## src/rtl/ram_lsu_if.sv

```systemverilog
// rtl/ram_lsu_if.sv - CPU-side load/store request bus between the memory stage and ram_lsu
interface ram_lsu_if #(
    parameter int ADDR_W = 10
) ();
    logic              req;
    logic              wr;
    logic [1:0]        size;
    logic              unsigned_ld;
    logic [ADDR_W+1:0] addr;
    logic [31:0]       wdata;
    logic [31:0]       rdata;
    logic              busy;
    logic              done;
    logic              err;

    modport master (
        output req, wr, size, unsigned_ld, addr, wdata,
        input  rdata, busy, done, err
    );

    modport slave (
        input  req, wr, size, unsigned_ld, addr, wdata,
        output rdata, busy, done, err
    );
endinterface

```

## src/rtl/ram_lsu.sv

```systemverilog
// rtl/ram_lsu.sv - byte/halfword/word load-store initiator for a word-organised RAM
// Sub-word stores are read-modify-write; loads are sign or zero extended.
module ram_lsu #(
    parameter int ADDR_W = 10
) (
    input  logic              clk,
    input  logic              rst,
    ram_lsu_if.slave          bus,
    output logic [ADDR_W-1:0] ram_addr,
    output logic [31:0]       ram_d,
    output logic              ram_we,
    input  logic [31:0]       ram_q
);
    typedef enum logic [1:0] {
        IDLE,
        ACCESS,
        WRITE,
        DONE
    } state_t;

    state_t      state;
    logic        wr_q;
    logic [1:0]  size_q;
    logic        uns_q;
    logic [1:0]  off_q;
    logic [31:0] wdata_q;
    logic        misaligned;

    // Little-endian lane select followed by extension to 32 bits.
    function automatic logic [31:0] load_extract(
        input logic [31:0] word,
        input logic [1:0]  size,
        input logic [1:0]  off,
        input logic        uns
    );
        logic [7:0]  b;
        logic [15:0] h;
        logic [31:0] r;
        case (off)
            2'd0:    b = word[7:0];
            2'd1:    b = word[15:8];
            2'd2:    b = word[23:16];
            default: b = word[31:24];
        endcase
        h = off[1] ? word[31:16] : word[15:0];
        case (size)
            2'b00:   r = uns ? {24'h0, b} : {{24{b[7]}}, b};
            2'b01:   r = uns ? {16'h0, h} : {{16{h[15]}}, h};
            default: r = word;
        endcase
        return r;
    endfunction

    function automatic logic [31:0] store_merge(
        input logic [31:0] word,
        input logic [31:0] wd,
        input logic [1:0]  size,
        input logic [1:0]  off
    );
        logic [31:0] r;
        r = word;
        case (size)
            2'b00: begin
                case (off)
                    2'd0:    r[7:0]   = wd[7:0];
                    2'd1:    r[15:8]  = wd[7:0];
                    2'd2:    r[23:16] = wd[7:0];
                    default: r[31:24] = wd[7:0];
                endcase
            end
            2'b01: begin
                if (off[1]) r[31:16] = wd[15:0];
                else        r[15:0]  = wd[15:0];
            end
            default: r = wd;
        endcase
        return r;
    endfunction

    always_comb begin
        misaligned = 1'b0;
        case (bus.size)
            2'b01:   misaligned = bus.addr[0];
            2'b10:   misaligned = |bus.addr[1:0];
            2'b11:   misaligned = 1'b1;
            default: misaligned = 1'b0;
        endcase
    end

    // Write strobe is gated by rst directly so a reset landing in WRITE cannot commit a partial store.
    assign ram_we = (state == WRITE) & ~rst;

    always_ff @(posedge clk) begin
        if (rst) begin
            state     <= IDLE;
            bus.rdata <= 32'h0;
            bus.busy  <= 1'b0;
            bus.done  <= 1'b0;
            bus.err   <= 1'b0;
            ram_addr  <= '0;
            ram_d     <= 32'h0;
            wr_q      <= 1'b0;
            size_q    <= 2'b00;
            uns_q     <= 1'b0;
            off_q     <= 2'b00;
            wdata_q   <= 32'h0;
        end else begin
            bus.done <= 1'b0;
            case (state)
                IDLE: begin
                    if (bus.req) begin
                        wr_q     <= bus.wr;
                        size_q   <= bus.size;
                        uns_q    <= bus.unsigned_ld;
                        off_q    <= bus.addr[1:0];
                        wdata_q  <= bus.wdata;
                        ram_addr <= bus.addr[ADDR_W+1:2];
                        bus.busy <= 1'b1;
                        if (misaligned) begin
                            state    <= DONE;
                            bus.err  <= 1'b1;
                            bus.done <= 1'b1;
                        end else begin
                            state <= ACCESS;
                        end
                    end
                end
                ACCESS: begin
                    if (wr_q) begin
                        ram_d <= store_merge(ram_q, wdata_q, size_q, off_q);
                        state <= WRITE;
                    end else begin
                        bus.rdata <= load_extract(ram_q, size_q, off_q, uns_q);
                        bus.done  <= 1'b1;
                        state     <= DONE;
                    end
                end
                WRITE: begin
                    bus.done <= 1'b1;
                    state    <= DONE;
                end
                default: begin
                    bus.busy <= 1'b0;
                    bus.err  <= 1'b0;
                    state    <= IDLE;
                end
            endcase
        end
    end
endmodule

```

## src/flat_wrapper.sv

```systemverilog
// flat-port wrapper written by rule: the top's interface ports become plain ports
module ram_lsu_flat 
#(
    parameter int ADDR_W = 10
)
  (clk, rst, ram_addr, ram_d, ram_we, ram_q, bus_req, bus_wr, bus_size, bus_unsigned_ld, bus_addr, bus_wdata, bus_rdata, bus_busy, bus_done, bus_err);
  ram_lsu_if #(.ADDR_W(ADDR_W)) bus_i ();
  input  logic clk;
  input  logic rst;
  output logic [ADDR_W-1:0] ram_addr;
  output logic [31:0] ram_d;
  output logic ram_we;
  input  logic [31:0] ram_q;
  input wire logic [$bits(bus_i.req)-1:0] bus_req;
  input wire logic [$bits(bus_i.wr)-1:0] bus_wr;
  input wire logic [$bits(bus_i.size)-1:0] bus_size;
  input wire logic [$bits(bus_i.unsigned_ld)-1:0] bus_unsigned_ld;
  input wire logic [$bits(bus_i.addr)-1:0] bus_addr;
  input wire logic [$bits(bus_i.wdata)-1:0] bus_wdata;
  output wire logic [$bits(bus_i.rdata)-1:0] bus_rdata;
  output wire logic [$bits(bus_i.busy)-1:0] bus_busy;
  output wire logic [$bits(bus_i.done)-1:0] bus_done;
  output wire logic [$bits(bus_i.err)-1:0] bus_err;
  assign bus_i.req = bus_req;
  assign bus_i.wr = bus_wr;
  assign bus_i.size = bus_size;
  assign bus_i.unsigned_ld = bus_unsigned_ld;
  assign bus_i.addr = bus_addr;
  assign bus_i.wdata = bus_wdata;
  assign bus_rdata = bus_i.rdata;
  assign bus_busy = bus_i.busy;
  assign bus_done = bus_i.done;
  assign bus_err = bus_i.err;
  ram_lsu #(.ADDR_W(ADDR_W)) u_core (.clk(clk), .rst(rst), .bus(bus_i), .ram_addr(ram_addr), .ram_d(ram_d), .ram_we(ram_we), .ram_q(ram_q));
endmodule
```

## config.mk

```make
export PLATFORM = ihp-sg13g2
export DESIGN_NAME = ram_lsu_flat
export DESIGN_NICKNAME = d
export VERILOG_FILES = /design/src/rtl/ram_lsu_if.sv /design/src/rtl/ram_lsu.sv /design/src/flat_wrapper.sv
export SDC_FILE = /design/constraint.sdc
export NUM_CORES = 1
export LEC_CHECK = 0
export BUFFER_PORTS_ARGS = -buffer_cell sg13g2_buf_2
export CAP_MARGIN = 10
export CORE_MARGIN = 25
export CORE_UTILIZATION = 55
export DETAILED_ROUTE_END_ITERATION = 6
export GPL_ROUTABILITY_DRIVEN = 0
export GPL_TIMING_DRIVEN = 1
export PLACE_DENSITY = 0.83
export SKIP_LAST_GASP = 1
export SLEW_MARGIN = 20
export SYNTH_ARGS = -nofsm -noshare
export SYNTH_HDL_FRONTEND = slang
export SYNTH_SLANG_ARGS = --single-unit
```

## constraint.sdc

```tcl
create_clock -name clk -period 1.8 [get_ports clk]
set_input_delay 0.09 -clock clk [delete_from_list [all_inputs] [get_ports clk]]
set_output_delay 0.09 -clock clk [all_outputs]
set_load 0.01 [all_outputs]
```

==> metrics <==
Final Util 0.800; DIE WIDTH 193 µm; final hold violations 0; starting density of the core 0.563; Reg2Reg Setup Slack 0.30 ns; startpoint types register; Max Root-Sink Buffers 3; vias in the first global route 6420; routed length on Metal3 13.8 mm; Setup Skew 0.0163 ns; run status finished with violations; Fillers 726; Synthesis Warnings 1; GR Overflow Total 0; CP endpoint kind register; commonest non-fill, non-tap cells in the layout 161 x buf_2, 127 x nand2_1, 117 x dfrbpq_1, 117 x tiehi, 103 x a21oi_1; commonest non-fill, non-tap cell in the layout buf_2; DR top layer Metal5; drt first pass iters 4; CTS tree built; CORE AREA 0.0199 mm²; Slew @ Worst Pin 0.346 ns; Metal4 wire length 2.79 mm; Iter 0 DRT Violations 540; pins over their fanout limit 1; Diodes inserted 0; antenna violations before repair 0; GRT Total Usage 0.118; cells after synthesis 673; Port Buf Inserts 160; PD cells 534 mW/mm²; Clock Root Buffer buf_8; routed len/inst 30.1 µm; Internal 6810 µW; final cell count without fillers 1087; Seq pwr share 0.456; Final Cycle Share 0.831; setup TNS 0 ns; clock share of power 0.439; placed insts 961; setup bufs post-CTS 0; Tap Cells 0; Max VDD drop 7.76 mV; synthesized area 0.0112 mm²; Slew HR 0.862; largest net degree at the start of global routing 17; CP Class register to register; Area Overhead vs Synth 42.0%; first-pass GRT wire length 48.4 mm; Leakage 0.392 µW; Psw 1680 µW; total die area 0.0371 mm²; Req. time, crit path 2.03 ns; row cnt 37; fin crit period 1.50 ns; syn_area_per_cell 16.6 µm²; worst skew pair latency 0.37 ns; Seq/Total Area, Yosys 0.512; Max Cap Viol 0; Slew Limit Fails 0; PostCTS Resize Cnt 0; TritonCTS Buffers 49; RSZ-0062 raised after global routing false; proportion of layout cells with a drive suffix above 1 0.204; Combinational Power Share 0.105; Metal2 Wirelength 16.1 mm; CTS HTree Levels 5; DRC 0; failing checks max-fanout violations; Post-DP HPWL 23.1 mm; Vias/cell 6.04; Netlist cell types 32; worst min-delay path category input port to register; crit path DAT 1.72 ns; antenna-violating nets left 0; Worst-path clk slew 0.02 ns; post-layout net count 1161; Switching Share 0.198; Hold WS 0.0213 ns; Routed WL 32.7 mm; fmax 0.669 GHz; worst-path maximum fanout 8; via count 6567; Yosys reg bits 117; Setup Viol. Count Final 0; Die H 193 µm; I/O Pins 161; total chip power 8490 µW; CTS Sinks 117
## repair_timing
item                                   4_1_cts  5_1_grt
hold buffers                                63        3
setup endpoints to repair                    0        0
endpoints found under the hold margin       71        4
## cell type report
cell class	count	area, µm²	share of cell area
Multi-Input combinational cell	437	4370	0.275
Clock inverter	11	59.9	0.00377
Tie cell	117	849	0.0534
Sequential cell	117	5730	0.360
Timing Repair Buffer	303	3090	0.194
Clock buffer	49	1500	0.0946
Inverter	53	290	0.0183
## routing by layer
layer,track usage,up-vias
Metal2,0.306,3011
Metal1,-,3172
Metal3,0.174,381
Metal4,0.00764,3
Metal5,0,-
## power by group through the flow
stage / sequential (µW) / clock [µW] / combinational, µW
after global routing: 3890 / 3890 / 974
after CTS: 3870 / 3710 / 861
final: 3870 / 3730 / 892
after global placement: 3890 / 0 / 757
after floorplan: 3890 / 0 / 492
after detailed placement: 3890 / 0 / 768
## cell families after synthesis
logic type             share of synthesized area
buffers and inverters                     0.0967
AO/OA/AOI/OAI                              0.236
multiplexers                              0.0229
flip-flops                                 0.512
AND/OR/NAND/NOR                            0.132
other                                   0.000648
## Yosys cell counts
cell,count,area share
a21o_1,16,0.018
a21oi_1,103,0.083
a21oi_2,5,0.0065
a221oi_1,64,0.083
a22oi_1,16,0.016
and2_1,7,0.0057
and3_1,1,0.0011
buf_1,25,0.016
buf_16,1,0.0041
buf_2,20,0.016
buf_4,7,0.0091
buf_8,12,0.025
dfrbpq_1,117,0.51
inv_1,52,0.025
inv_2,1,0.00065
mux2_1,12,0.019
mux4_1,1,0.0034
nand2_1,127,0.082
nand2b_1,6,0.0049
nand2b_2,1,0.0013
nand3_1,1,0.00081
nand3b_1,5,0.0057
nand4_1,1,0.00097
nor2_1,5,0.0032
nor2_2,2,0.0019
nor2b_1,16,0.013
nor2b_2,3,0.0034
nor3_1,5,0.0041
o21ai_1,36,0.029
or2_1,3,0.0024
or4_1,1,0.0013
tiehi,1,0.00065
## path summary, 6_finish.rpt
kind	from	endpoint	depth (start not counted)
worst max register to register	u_core.off_q[0]$_SDFFE_PP0P_	u_core.ram_d[4]$_SDFFE_PP0P_	6
worst min register to register	u_core.ram_addr[3]$_SDFFE_PP0P_	u_core.ram_addr[3]$_SDFFE_PP0P_	2
worst max-delay path	u_core.off_q[0]$_SDFFE_PP0P_	u_core.ram_d[4]$_SDFFE_PP0P_	6
worst min-delay path	ram_q[28]	u_core.bus.rdata[28]$_SDFFE_PP0P_	3
## sequential cells by signal (all words and copies together) (netlist names)
name,count
u_core.bus.err,1
u_core.uns_q,1
u_core.ram_addr,10
u_core.bus.done,1
u_core.bus.busy,1
u_core.ram_d,32
u_core.wdata_q,32
u_core.size_q,2
u_core.wr_q,1
u_core.off_q,2
u_core.bus.rdata,32
u_core.state,2
## critical path: stages (launching register included)
cell	delay, ns
dfrbpq_1	0.27
buf_1	0.21
nand2b_2	0.15
a21oi_1	0.16
buf_1	0.25
mux2_1	0.22
a21oi_1	0.11
## stage by stage
stage | setup slack (ns) | area (µm²)
2_1_floorplan | 0.835 | 12000
3_3_place_gp | 0.451 | 13300
3_5_place_dp | 0.400 | 13300
4_1_cts | 0.363 | 15900
5_1_grt | 0.199 | 15900
6_report | 0.304 | 15900
Power figures use the tool's default switching activity.
